==> src/rtl/sram_stream_reader.sv <==
// Sweeps an address window through a 1-cycle-latency SRAM read port and
// re-times the returned words onto a valid/ready stream with full backpressure.
module sram_stream_reader #(
    parameter int DWIDTH = 24,
    parameter int AWIDTH = 6
) (
    input  logic              clk,
    input  logic              rst_n,
    input  logic              start,
    input  logic [AWIDTH-1:0] base_addr,
    input  logic [AWIDTH:0]   length,
    output logic              busy,
    output logic              done,
    output logic [AWIDTH-1:0] addr_r,
    input  logic [DWIDTH-1:0] data_i,
    output logic              m_valid,
    input  logic              m_ready,
    output logic [DWIDTH-1:0] m_data,
    output logic              m_last
);

    localparam int CW = AWIDTH + 1;

    typedef enum logic [1:0] {
        S_IDLE,
        S_RUN,
        S_DRAIN,
        S_DONE
    } state_t;

    state_t            r_state;
    state_t            w_next_state;

    logic [AWIDTH-1:0] r_addr;
    logic [CW-1:0]     r_len;
    logic [CW-1:0]     r_issued;
    logic              r_rd_pend;
    logic              r_pend_last;

    logic [DWIDTH-1:0] r_fifo_data [2];
    logic [1:0]        r_fifo_last;
    logic              r_wptr;
    logic              r_rptr;
    logic [1:0]        r_count;

    logic              w_start;
    logic              w_pop;
    logic              w_push;
    logic              w_issue;
    logic              w_issue_last;
    logic [CW-1:0]     w_issued_inc;
    logic [2:0]        w_occ;
    logic              w_room;

    assign w_start      = (r_state == S_IDLE) && start;
    assign w_pop        = m_valid && m_ready;
    assign w_push       = r_rd_pend;
    assign w_issued_inc = r_issued + CW'(1);
    assign w_issue_last = (w_issued_inc == r_len);

    // A read is only launched when its word is guaranteed a FIFO slot on
    // arrival, counting the read still in flight and any pop this cycle.
    assign w_occ   = {1'b0, r_count} + {2'b00, r_rd_pend};
    assign w_room  = (w_occ < (3'd2 + {2'b00, w_pop}));
    assign w_issue = (r_state == S_RUN) && (r_issued < r_len) && w_room;

    always_comb begin
        w_next_state = r_state;
        case (r_state)
            S_IDLE:  if (start) w_next_state = (length == '0) ? S_DONE : S_RUN;
            S_RUN:   if (w_issue && w_issue_last) w_next_state = S_DRAIN;
            S_DRAIN: if (w_pop && m_last) w_next_state = S_DONE;
            S_DONE:  w_next_state = S_IDLE;
            default: w_next_state = S_IDLE;
        endcase
    end

    // NOTE: sequential state uses non-blocking assignments only, so every
    // register samples the pre-edge values regardless of block ordering.
    always_ff @(posedge clk or negedge rst_n) begin
        if (!rst_n) begin
            r_state <= S_IDLE;
        end else begin
            r_state <= w_next_state;
        end
    end

    always_ff @(posedge clk or negedge rst_n) begin
        if (!rst_n) begin
            r_addr      <= '0;
            r_len       <= '0;
            r_issued    <= '0;
            r_rd_pend   <= 1'b0;
            r_pend_last <= 1'b0;
        end else begin
            if (w_start) begin
                r_addr   <= base_addr;
                r_len    <= length;
                r_issued <= '0;
            end else if (w_issue) begin
                r_addr   <= r_addr + AWIDTH'(1);
                r_issued <= w_issued_inc;
            end
            r_rd_pend   <= w_issue;
            r_pend_last <= w_issue && w_issue_last;
        end
    end

    // NOTE: the two FIFO entries are reset too, so m_data reads zero out of
    // reset; a large RAM would normally be left unreset.
    always_ff @(posedge clk or negedge rst_n) begin
        if (!rst_n) begin
            for (int i = 0; i < 2; i++) r_fifo_data[i] <= '0;
            r_fifo_last <= '0;
            r_wptr      <= 1'b0;
            r_rptr      <= 1'b0;
            r_count     <= '0;
        end else begin
            if (w_push) begin
                r_fifo_data[r_wptr] <= data_i;
                r_fifo_last[r_wptr] <= r_pend_last;
                r_wptr              <= ~r_wptr;
            end
            if (w_pop) begin
                r_rptr <= ~r_rptr;
            end
            case ({w_push, w_pop})
                2'b10:   r_count <= r_count + 2'd1;
                2'b01:   r_count <= r_count - 2'd1;
                default: r_count <= r_count;
            endcase
        end
    end

    assign busy    = (r_state != S_IDLE);
    assign done    = (r_state == S_DONE);
    assign addr_r  = r_addr;
    assign m_valid = (r_count != 2'd0);
    assign m_data  = r_fifo_data[r_rptr];
    assign m_last  = m_valid && r_fifo_last[r_rptr];

endmodule

==> config.mk <==
export PLATFORM = ihp-sg13g2
export DESIGN_NAME = sram_stream_reader
export DESIGN_NICKNAME = d
export VERILOG_FILES = /design/src/rtl/sram_stream_reader.sv
export SDC_FILE = /design/constraint.sdc
export NUM_CORES = 1
export LEC_CHECK = 0
export ABC_AREA = 0
export BUFFER_PORTS_ARGS = -buffer_cell sg13g2_buf_1
export CORE_MARGIN = 20
export CORE_UTILIZATION = 56
export CTS_CLUSTER_DIAMETER = 120
export DETAILED_ROUTE_END_ITERATION = 8
export PLACE_DENSITY_LB_ADDON = 0.1
export SETUP_SLACK_MARGIN = 0.05
export SLEW_MARGIN = 20
export SYNTH_ARGS = -nofsm -noshare
export SYNTH_HDL_FRONTEND = slang
export SYNTH_SLANG_ARGS = --single-unit
==> constraint.sdc <==
create_clock -name clk -period 1.4 [get_ports clk]
set_input_delay 0 -clock clk [delete_from_list [all_inputs] [get_ports clk]]
set_output_delay 0 -clock clk [all_outputs]
set_load 0.02 [all_outputs]
# After elaboration in Yosys (flattened, before gate mapping)

Index checks and enable logic that the tools add are counted.

Register bits after elaboration: 78
Input port bits: 41
Word-level logic and storage cells: 76
Output and inout port bits: 34

Order comparisons: 8
Reduce and logical (&&, ||, !) cells: 16
Equality and inequality tests: 9
$add $sub $neg: 6
Multiplexer cells: 21
Bitwise operators: 4

Operator list:

| operator                                            | number |
|---|---|
| 2-to-1 mux 24 bit                                   | 4 |
| bitwise mux 48 bit                                  | 1 |
| demux 24 bit (select 1 bit)                         | 1 |
| 2-to-1 mux 7 bit                                    | 2 |
| 2-to-1 mux 6 bit                                    | 2 |
| logical AND 1 bit                                   | 9 |
| 2-to-1 mux 2 bit                                    | 4 |
| case mux 2 bit (4 select lines)                     | 1 |
| nonzero test 2 bit                                  | 4 |
| adder 7 x 1 -> 7 bit, second input constant         | 1 |
| equality test 7 bit                                 | 1 |
| logical NOT 7 bit                                   | 1 |
| < comparator 7 bit                                  | 1 |
| adder 6 x 1 -> 6 bit, second input constant         | 1 |
| equality test 2 bit, second input constant          | 3 |
| equality test 2 x 1 -> 1 bit, second input constant | 2 |
| >= comparator 2 bit, second input constant          | 2 |
| < comparator 1 x 2 -> 1 bit, second input constant  | 2 |
| inequality test 2 bit, second input constant        | 2 |
| NOT 1 -> 2 bit                                      | 2 |
| case mux 2 bit (2 select lines)                     | 1 |
| adder 2 x 1 -> 3 bit                                | 1 |
| adder 2 x 1 -> 3 bit, first input constant          | 1 |
| < comparator 3 bit                                  | 1 |
| other kinds (11)                                    | 14 |

# Logic depth before layout (Yosys ltp)

Gate-level depths: netlist (run 1).

Depth in word-level cells: 8
Mapped depth: 7
Gate-level depth less buffers: 6

# Worst setup path before layout (run 1)

OpenSTA, ideal clock, no wires.

Path type: register to register
Start point: register r_len[4]
End point: register r_issued[3]
Setup time: 0.118 ns
Required time: 1.282 ns
Path slack: 0.243 ns
Path buffers: 1
Arrival: 1.039 ns
Period minus slack after synthesis: 1.157 ns
Cell stages (with the launch flop): 8
Cell sequence: dfrbpq_1 > nor2b_2 > a221oi_1 > and3_1 > a221oi_1 > buf_2 > nand3_1 > mux2_1

Longest elaborated chain between the ends: 4

RTL lines:

| what                                | RTL line | text |
|---|---|---|
| from (decl)                         | 35       | `logic [CW-1:0] r_len;` |
| from (signal assigned)              | 98       | `r_len <= length;` |
| < comparator 7 bit                  | 65       | `assign w_issue = (r_state == S_RUN) && (r_issued < r_len) && w_room;` |
| logical AND 1 bit (2 in series)     | 65       |  |
| nonzero test 2 bit (no source line) | --       |  |
| to (signal assigned)                | 102      | `r_issued <= w_issued_inc;` |
| to (decl)                           | 36       | `logic [CW-1:0] r_issued;` |

Every way passes these cells.
A chain may end at the register's enable or synchronous reset.

# Worst setup path in the final report (run 1)

Start point: register r_len[6]
End point: register r_issued[5]

Same word-level chain as after synthesis.

==> results.json, run 1 <==
{
  "n_tap_cell": 0,
  "maxCapViolations": 0,
  "switching_share": 0.276,
  "dp.cells": 430,
  "grt_pass1_vias": 3048,
  "slew_headroom": 0.855,
  "p_switching_mw": 2.83,
  "min_path_type": "in -> reg",
  "fin_skew_ps": 5.03,
  "violations": "fanout limit",
  "avgViaCountPerCell": 5.88,
  "drv_fanout": 1,
  "antenna_found_initial": 0,
  "syn_nets": 367,
  "finalCritPeriodShare": 0.917,
  "dp_hpwl_um": 9640,
  "rsz0062_at_grt": "no",
  "post-route-util": 0.755,
  "grt_use_total": 0.0790,
  "vdd.ir_drop.worst_mv": 15.4,
  "power_density_nw_per_um2": 1170,
  "worstSetupPathType": "reg -> reg",
  "core_um2": 11600,
  "synth_area_um2": 6840,
  "vias": 2922,
  "chipHeight_um": 151,
  "grt_pass1_wl_um": 19900,
  "layout-drive-gt1-share": 0.0765,
  "numCtsBuffers": 17,
  "cts_num_sinks": 78,
  "yosysWarnings": 1,
  "clock_power_share": 0.141,
  "synth-main-ff-cell": "dfrbpq_1",
  "ys_ff_latch": 78,
  "yosysSeqAreaShare": 0.558,
  "nNetsFinal": 538,
  "finalSetupViolations": 0,
  "h-tree-depth": 4,
  "drt_iter0_drc": 132,
  "pwr-share-seq": 0.486,
  "required_ps": 1600,
  "grt-ovfl-total": 0,
  "gp_congestion": 0.493,
  "remaining_drc_errors": 0,
  "end_kind": "flip-flop",
  "grt_start_max_net_pins": 17,
  "die_area_um2": 22700,
  "dp_slack_ps": -23.2,
  "instances_no_fill": 497,
  "clkLatencyLatePin_ps": 330,
  "synthCells": 326,
  "cp_data_arrival_time_ps": 1480,
  "worst_pin_slew_ps": 364,
  "final.min_clock_period_ps": 1280,
  "synthDistinctLibCells": 29,
  "worstPathMaxFanout": 7,
  "wl_metal2_um": 7610,
  "die_w_um": 151,
  "cts_tree": "built",
  "post_drt_wl_per_cell_um": 26.0,
  "cts.clk_slew.worst_paths_ps": 30,
  "slew_viol_final": 0,
  "route.antenna.remaining_nets": 0,
  "initial_core_util": 0.588,
  "clock_path_buffers": 2,
  "p_leak_nw": 250,
  "max_freq_mhz": 779,
  "antennaDiodeCount": 0,
  "drtPass1Iterations": 4,
  "wl_metal4_um": 249,
  "dr_wl_metal3_um": 5050,
  "p_int_mw": 7.41,
  "routed_wl_um": 12900,
  "rows": 28,
  "avgSynthCellArea_um2": 21.0,
  "cts-root-buf": "buf_4",
  "io_buffers": 74,
  "syn2layout_area_growth_pct": 28.3,
  "status": "finished, violations left",
  "crit_path_start_kind": "flip-flop",
  "combPwrFrac": 0.373,
  "finalHoldViolations": 0,
  "io_pins": 75,
  "fin_ws_ps": 117
}
final timing paths:
| kind | startpoint | to | slack (ps) | cells past startpoint |
|---|---|---|---|---|
| min in group asynchronous | rst_n | addr_r[0] | 330 | 2 |
| setup / recovery | r_len[6] | r_issued[5] | 120 | 8 |
| hold reg to reg | r_wptr | r_wptr | 290 | 1 |
| setup reg to reg | r_len[6] | r_issued[5] | 120 | 8 |
| hold / removal | start | r_state[0] | 10 | 4 |
| max in group asynchronous | rst_n | r_wptr | 630 | 4 |
critical path, stage by stage, from the launching register on:
cell and delay (ps):
dfrbpq_2 210, nand2b_1 80, and3_1 120, nand4_1 160, a221oi_1 150, buf_2 150
buf_1 80, nand3_1 100, a21oi_1 110
final cells by class:
cell class	instances	area, um^2
sequential	78	3830
clock buffer	17	392
timing repair buffer	166	1640
clock inverter	2	10.9
fill	465	2850
inverter	17	96.2
multi-input combinational	217	2820
registers in the layout (all words and copies together) (netlist names), 2 cells and up:
signal and count:
r_fifo_data 48, r_issued 7, r_len 7, addr_r 6
r_count 2, r_fifo_last 2, r_state 2
power groups by stage:
stage               Sequential (mW)  Combinational, mW  Clock [mW]
global placement               4.96               3.55           0
finish                         4.97               3.82        1.44
CTS                            4.97               3.73        1.46
detailed placement             5.00               3.63           0
floorplan                      4.90               2.63           0
global route                   5.06               4.15        1.56
placed cells by master (no fill, tap or decap), types with 5 or more instances in the layout:
| cell type | n |
|---|---|
| a21o_1 | 7 |
| a21oi_1 | 10 |
| buf_1 | 114 |
| buf_2 | 8 |
| buf_8 | 19 |
| dfrbpq_1 | 74 |
| dlygate4sd3_1 | 39 |
| inv_1 | 17 |
| mux2_1 | 83 |
| nand2_1 | 17 |
| nand2b_1 | 11 |
| nand3_1 | 12 |
| nand3b_1 | 5 |
| nand4_1 | 5 |
| nor2_1 | 14 |
| nor3_1 | 5 |
| o21ai_1 | 12 |
synth_stat cells (3+ instances only):
cell type  count  area share
a21o_1         7       0.013
a21oi_1       10       0.013
a221oi_1       4      0.0085
and2_1         4      0.0053
buf_1         11       0.012
buf_2          3      0.0040
dfrbpq_1      78        0.56
inv_1         15       0.012
mux2_1        83        0.22
nand2_1       17       0.018
nand2b_1      11       0.015
nand3_1       12       0.016
nand3b_1       5      0.0093
nand4_1        5      0.0080
nor2_1        14       0.015
nor2b_1        4      0.0053
nor3_1         5      0.0066
nor4_1         4      0.0064
o21ai_1       12       0.016
or2_1          3      0.0040
xnor2_1        4      0.0085
xor2_1         3      0.0064
metrics by stage:
stage          cell area [um^2]  power (mW)  hold slack, ps  TNS (ps)
2_1_floorplan              6840        7.53            95.6         0
3_3_place_gp               7660        8.50             155         0
3_5_place_dp               7660        8.62             174     -42.8
4_1_cts                    8710        10.2            3.54         0
5_1_grt                    8780        10.8            6.79         0
6_report                   8780        10.2            10.6         0
repair_timing:
action | CTS | global route
setup buffers | 2 | 7
pin swaps | 1 | 4
hold endpoints to repair | 69 | 0
resized for setup | 0 | 8
endpoints found under the setup margin | 6 | 13
hold buffers | 39 | 0
kinds of logic (layout without fill, tap and decap cells):
| family | after synthesis | count (layout) | share of synthesized area |
|---|---|---|---|
| AND/OR/NAND/NOR | 92 | 92 | 0.123 |
| multiplexers | 83 | 83 | 0.220 |
| flip-flops | 78 | 78 | 0.558 |
| AO/OA/AOI/OAI | 35 | 35 | 0.0538 |
| buffers and inverters | 31 | 202 | 0.0297 |
| XOR/XNOR | 7 | 7 | 0.0148 |
per-layer routing:
layer / vias to the layer above / part of all wire / GRT usage
Metal5: - / 0 / 0
Metal4: 0 / 0.019 / 0
Metal3: 60 / 0.39 / 0.114
Metal2: 1303 / 0.59 / 0.214
Metal1: 1559 / - / -
(Power assumes the default switching activity.)
==> inputs of run 2 (changes only) <==
--- a/config.mk
+++ b/config.mk
@@ -7,6 +7,7 @@
 export LEC_CHECK = 0
 export ABC_AREA = 0
 export BUFFER_PORTS_ARGS = -buffer_cell sg13g2_buf_1
+export CORE_ASPECT_RATIO = 1.2
 export CORE_MARGIN = 20
 export CORE_UTILIZATION = 56
 export CTS_CLUSTER_DIAMETER = 120
==> results.json, run 2 (synthesis results as in run 1) <==
{
  "holdCritStartpoint": "base_addr[0]",
  "holdPathEnd": "addr_r[0]",
  "avgViaCountPerCell": 5.95,
  "finalHoldViolations": 0,
  "grt_use_total": 0.0765,
  "final.min_clock_period_ps": 1310,
  "worst_pin_slew_ps": 263,
  "r2r_end": "r_state[0]",
  "cp_slowest_cell": "dfrbpq_1",
  "violations": "fanout limit",
  "vias": 2909,
  "io_buffers": 74,
  "numCtsBuffers": 17,
  "post_drt_wl_per_cell_um": 25.0,
  "largest_register": "r_fifo_data",
  "cts_num_sinks": 78,
  "slew_viol_final": 0,
  "cts-root-buf": "buf_4",
  "rsz0062_at_grt": "yes",
  "fin_skew_ps": 5.58,
  "gp_congestion": 0.501,
  "fill_cells": 472,
  "fin_hold_ws_ps": 207,
  "slew_headroom": 0.895,
  "cts.clk_slew.worst_paths_ps": 30,
  "holdPathStages": 4,
  "worstSetupPathType": "reg -> reg",
  "power_density_nw_per_um2": 1160,
  "chipHeight_um": 161,
  "p_leak_nw": 261,
  "finalCritPeriodShare": 0.935,
  "maxCapViolations": 0,
  "drtPass1Iterations": 4,
  "cp_data_arrival_time_ps": 1520,
  "clock_path_buffers": 2,
  "dp_slack_ps": 46.6,
  "n_tap_cell": 0,
  "required_ps": 1620,
  "drv_fanout": 1,
  "grt_pass1_vias": 3055,
  "ff2ff_path_depth": 8,
  "cts_tree": "built",
  "dp.cells": 426,
  "remaining_drc_errors": 0,
  "end_kind": "flip-flop",
  "syn2layout_area_growth_pct": 27.3,
  "top_regs": "r_fifo_data x48, r_issued x7, r_len x7",
  "post-route-util": 0.741,
  "grt-ovfl-total": 0,
  "instances_no_fill": 489,
  "placed_area_um2": 7580,
  "regToRegSetupSlack_ps": 90,
  "final_cell_mix": "buf_1, mux2_1, dfrbpq_1, dlygate4sd3_1",
  "finalSetupTns_ps": 0,
  "largest_reg_flops": 48,
  "clkLatencyLatePin_ps": 330,
  "critPathTopFamily": "simple AND/OR/NAND/NOR gates",
  "worstPathMaxFanout": 4,
  "drt_iter0_drc": 165,
  "antenna_found_initial": 0,
  "routed_wl_um": 12200,
  "layout_commonest_cell": "buf_1",
  "cp_common_cell": "nand4_1",
  "rows": 31,
  "core_um2": 11800,
  "die_w_um": 141,
  "postLayoutCellArea_um2": 8710,
  "crit_path_start_kind": "flip-flop",
  "antennaDiodeCount": 0,
  "worstPathCellList": "inv_1 -> and3_1 -> nand4_1 -> a221oi_1 -> buf_1 -> nand4_1 -> buf_2 -> nor2b_1",
  "route.antenna.remaining_nets": 0,
  "crit_buf_inv": 3,
  "max_freq_mhz": 764,
  "vdd.ir_drop.worst_mv": 8.31,
  "die_area_um2": 22700,
  "nNetsFinal": 530,
  "r2r-start": "r_state[1]",
  "finalSetupViolations": 0,
  "dp_hpwl_um": 9360,
  "fin_ws_ps": 91.4,
  "min_path_type": "in -> reg",
  "grt_start_max_net_pins": 17,
  "layout-drive-gt1-share": 0.0736,
  "max_stage_delay_ps": 200,
  "grt_pass1_wl_um": 19400,
  "initial_core_util": 0.582,
  "status": "finished, violations left",
  "h-tree-depth": 4,
  "power_mw": 10.1,
  "io_pins": 75
}
run 2: worst max path at each step:
stage                            from  depth (start not counted)     endpoint
final                      r_state[1]                          8   r_state[0]
after global placement    r_issued[0]                          7   r_state[0]
after global routing      r_issued[1]                          8   r_state[0]
after CTS                 r_issued[0]                          7   r_state[0]
after detailed placement  r_issued[0]                          7   r_state[0]
after floorplan              r_len[4]                          7  r_issued[3]
run 2: cell type report:
type	instances	area (um^2)	area share
multi-input cells	217	2830	0.324
flip-flops and latches	78	3830	0.439
repair buffers	158	1560	0.179
clock inverters	2	10.9	0.00125
inverters	17	96.2	0.0110
clock buffers	17	392	0.0450
run 2: power breakdown:
| part | switching (mW) | internal, mW | total [mW] |
|---|---|---|---|
| clock | 0.549 | 0.864 | 1.41 |
| combinational | 1.71 | 2.02 | 3.73 |
| sequential | 0.468 | 4.51 | 4.97 |
run 2: worst reg2reg max path, stage delays in order, from the launching register on:
cell,delay [ps]
dfrbpq_1,200
inv_1,80
and3_1,130
nand4_1,150
a221oi_1,160
buf_1,160
nand4_1,130
buf_2,120
nor2b_1,70
run 2: routing by layer:
metal   routed length (um)  part of all wire  GRT usage
Metal5                   0                 0          0
Metal4                 199             0.016          0
Metal3                4940              0.40      0.111
Metal2                7090              0.58      0.206
run 2: what timing repair did:
item	4_1_cts	5_1_grt
pin swaps	2	6
endpoints found under the hold margin	69	0
resized for setup	0	10
hold buffers	41	0
setup buffers	1	2
setup endpoints to repair	4	11
==> inputs of run 3 (changes only) <==
--- a/config.mk
+++ b/config.mk
@@ -7,8 +7,6 @@
 export LEC_CHECK = 0
 export ABC_AREA = 0
 export BUFFER_PORTS_ARGS = -buffer_cell sg13g2_buf_1
-export CORE_ASPECT_RATIO = 1.2
-export CORE_MARGIN = 20
 export CORE_UTILIZATION = 56
 export CTS_CLUSTER_DIAMETER = 120
 export DETAILED_ROUTE_END_ITERATION = 8
==> results.json, run 3 (synthesis results as in run 1) <==
{
  "dr_wl_metal3_um": 5140,
  "fill_cells": 451,
  "worstPathCellList": "nor2b_2 -> o21ai_1 -> nand4_1 -> a221oi_1 -> buf_2 -> buf_1 -> a21o_1 -> o21ai_1",
  "grt-ovfl-total": 0,
  "fin_ws_ps": 91.9,
  "dp_hpwl_um": 9250,
  "worstPathMaxFanout": 5,
  "rsz0062_at_grt": "yes",
  "rows": 28,
  "die_w_um": 146,
  "wl_metal2_um": 7430,
  "finalSetupViolations": 0,
  "numCtsBuffers": 17,
  "drtPass1Iterations": 4,
  "max_stage_delay_ps": 200,
  "power_mw": 10.2,
  "critPathTopFamily": "compound AO/OA/AOI/OAI gates",
  "n_tap_cell": 0,
  "avgViaCountPerCell": 5.97,
  "largest_register": "r_fifo_data",
  "antenna_found_initial": 0,
  "worst_pin_slew_ps": 270,
  "slew_viol_final": 0,
  "vias": 2945,
  "cts_num_sinks": 78,
  "crit_buf_inv": 2,
  "core_um2": 11600,
  "finalCritPeriodShare": 0.934,
  "io_pins": 75,
  "finalHoldViolations": 0,
  "clock_path_buffers": 2,
  "wl_metal4_um": 296,
  "dp_slack_ps": 54.9,
  "route.antenna.remaining_nets": 0,
  "final_cell_mix": "buf_1, mux2_1, dfrbpq_1, dlygate4sd3_1",
  "nNetsFinal": 534,
  "top_layer": "Metal4",
  "max_freq_mhz": 764,
  "initial_core_util": 0.588,
  "cts.clk_slew.worst_paths_ps": 30,
  "remaining_drc_errors": 0,
  "gp_congestion": 0.504,
  "layout_commonest_cell": "buf_1",
  "io_buffers": 74,
  "grt_pass1_wl_um": 20300,
  "drv_fanout": 1,
  "end_kind": "flip-flop",
  "cp_common_cell": "o21ai_1",
  "layout-drive-gt1-share": 0.0710,
  "clkLatencyLatePin_ps": 330,
  "fin_skew_ps": 4.91,
  "slew_headroom": 0.892,
  "crit_path_start_kind": "flip-flop",
  "vdd.ir_drop.worst_mv": 20.4,
  "h-tree-depth": 4,
  "grt_pass1_vias": 3110,
  "antennaDiodeCount": 0,
  "min_path_type": "in -> reg",
  "required_ps": 1610,
  "cts_tree": "built",
  "grt_use_total": 0.0842,
  "violations": "fanout limit",
  "status": "finished, violations left",
  "worstSetupPathType": "reg -> reg",
  "grt_start_max_net_pins": 17,
  "p_leak_nw": 256,
  "top_regs": "r_fifo_data x48, r_issued x7, r_len x7",
  "cp_slowest_cell": "nand4_1",
  "cp_data_arrival_time_ps": 1520,
  "syn2layout_area_growth_pct": 27.4,
  "maxCapViolations": 0,
  "power_density_nw_per_um2": 1170,
  "dp.cells": 429,
  "chipHeight_um": 146,
  "final.min_clock_period_ps": 1310,
  "post_drt_wl_per_cell_um": 26.1,
  "routed_wl_um": 12900,
  "drt_iter0_drc": 169,
  "instances_no_fill": 493,
  "largest_reg_flops": 48,
  "cts-root-buf": "buf_4",
  "die_area_um2": 21200
}
==> run 3: changes by cell type in the layout (fill, tap and decap cells not counted), sizes merged <==
cell and delta:
buf +6, dlygate4sd3 -2
==> run 3: worst reg2reg max path, stage delays in order, from the launching register on <==
cell	delay, ps
dfrbpq_2	190
nor2b_2	90
o21ai_1	110
nand4_1	200
a221oi_1	160
buf_2	160
buf_1	120
a21o_1	120
o21ai_1	40
==> run 3: layer usage <==
layer / vias up / track usage
Metal4: 0 / 0
Metal3: 62 / 0.119
Metal2: 1339 / 0.232
Metal5: - / 0
Metal1: 1544 / -
==> run 3: path summary, 6_finish.rpt <==
check	cells past startpoint	start	endpoint	slack, ps
max in group asynchronous	4	rst_n	r_fifo_data[31]	590
hold reg to reg	1	r_wptr	r_wptr	290
hold / removal	4	start	r_state[0]	20
min in group asynchronous	2	rst_n	addr_r[1]	270
setup reg to reg	8	r_rd_pend	r_issued[2]	90
setup / recovery	8	r_rd_pend	r_issued[2]	90
==> run 3: metrics by stage <==
step           cell area, um^2  TNS (ps)  hold WS [ps]   util
2_1_floorplan             6840         0          95.6      -
3_3_place_gp              7600         0           156  0.653
3_5_place_dp              7600         0           162  0.653
4_1_cts                   8640         0          2.88  0.743
5_1_grt                   8720     -94.3          1.68  0.749
6_report                  8720         0          20.2  0.749
==> run 3: area by class of cell <==
| cell class | instances | area [um^2] | area share |
|---|---|---|---|
| sequential | 78 | 3830 | 0.439 |
| multi-input combinational | 217 | 2820 | 0.324 |
| timing repair buffer | 162 | 1570 | 0.180 |
| clock buffer | 17 | 392 | 0.0450 |
| inverter | 17 | 96.2 | 0.0110 |
| clock inverter | 2 | 10.9 | 0.00125 |
==> run 3: timing repair <==
| action | 4_1_cts | 5_1_grt |
|---|---|---|
| endpoints found under the setup margin | 1 | 14 |
| gates resized for setup | 0 | 9 |
| hold buffers | 39 | 0 |
| hold endpoints to repair | 68 | 0 |
| setup buffers | 1 | 5 |
| pin swaps | 1 | 5 |
==> run 3: where the power goes <==
group	internal, mW	total [mW]	switching (mW)
combinational	2.03	3.80	1.78
sequential	4.51	4.97	0.464
clock	0.864	1.42	0.559
total	7.40	10.2	2.80
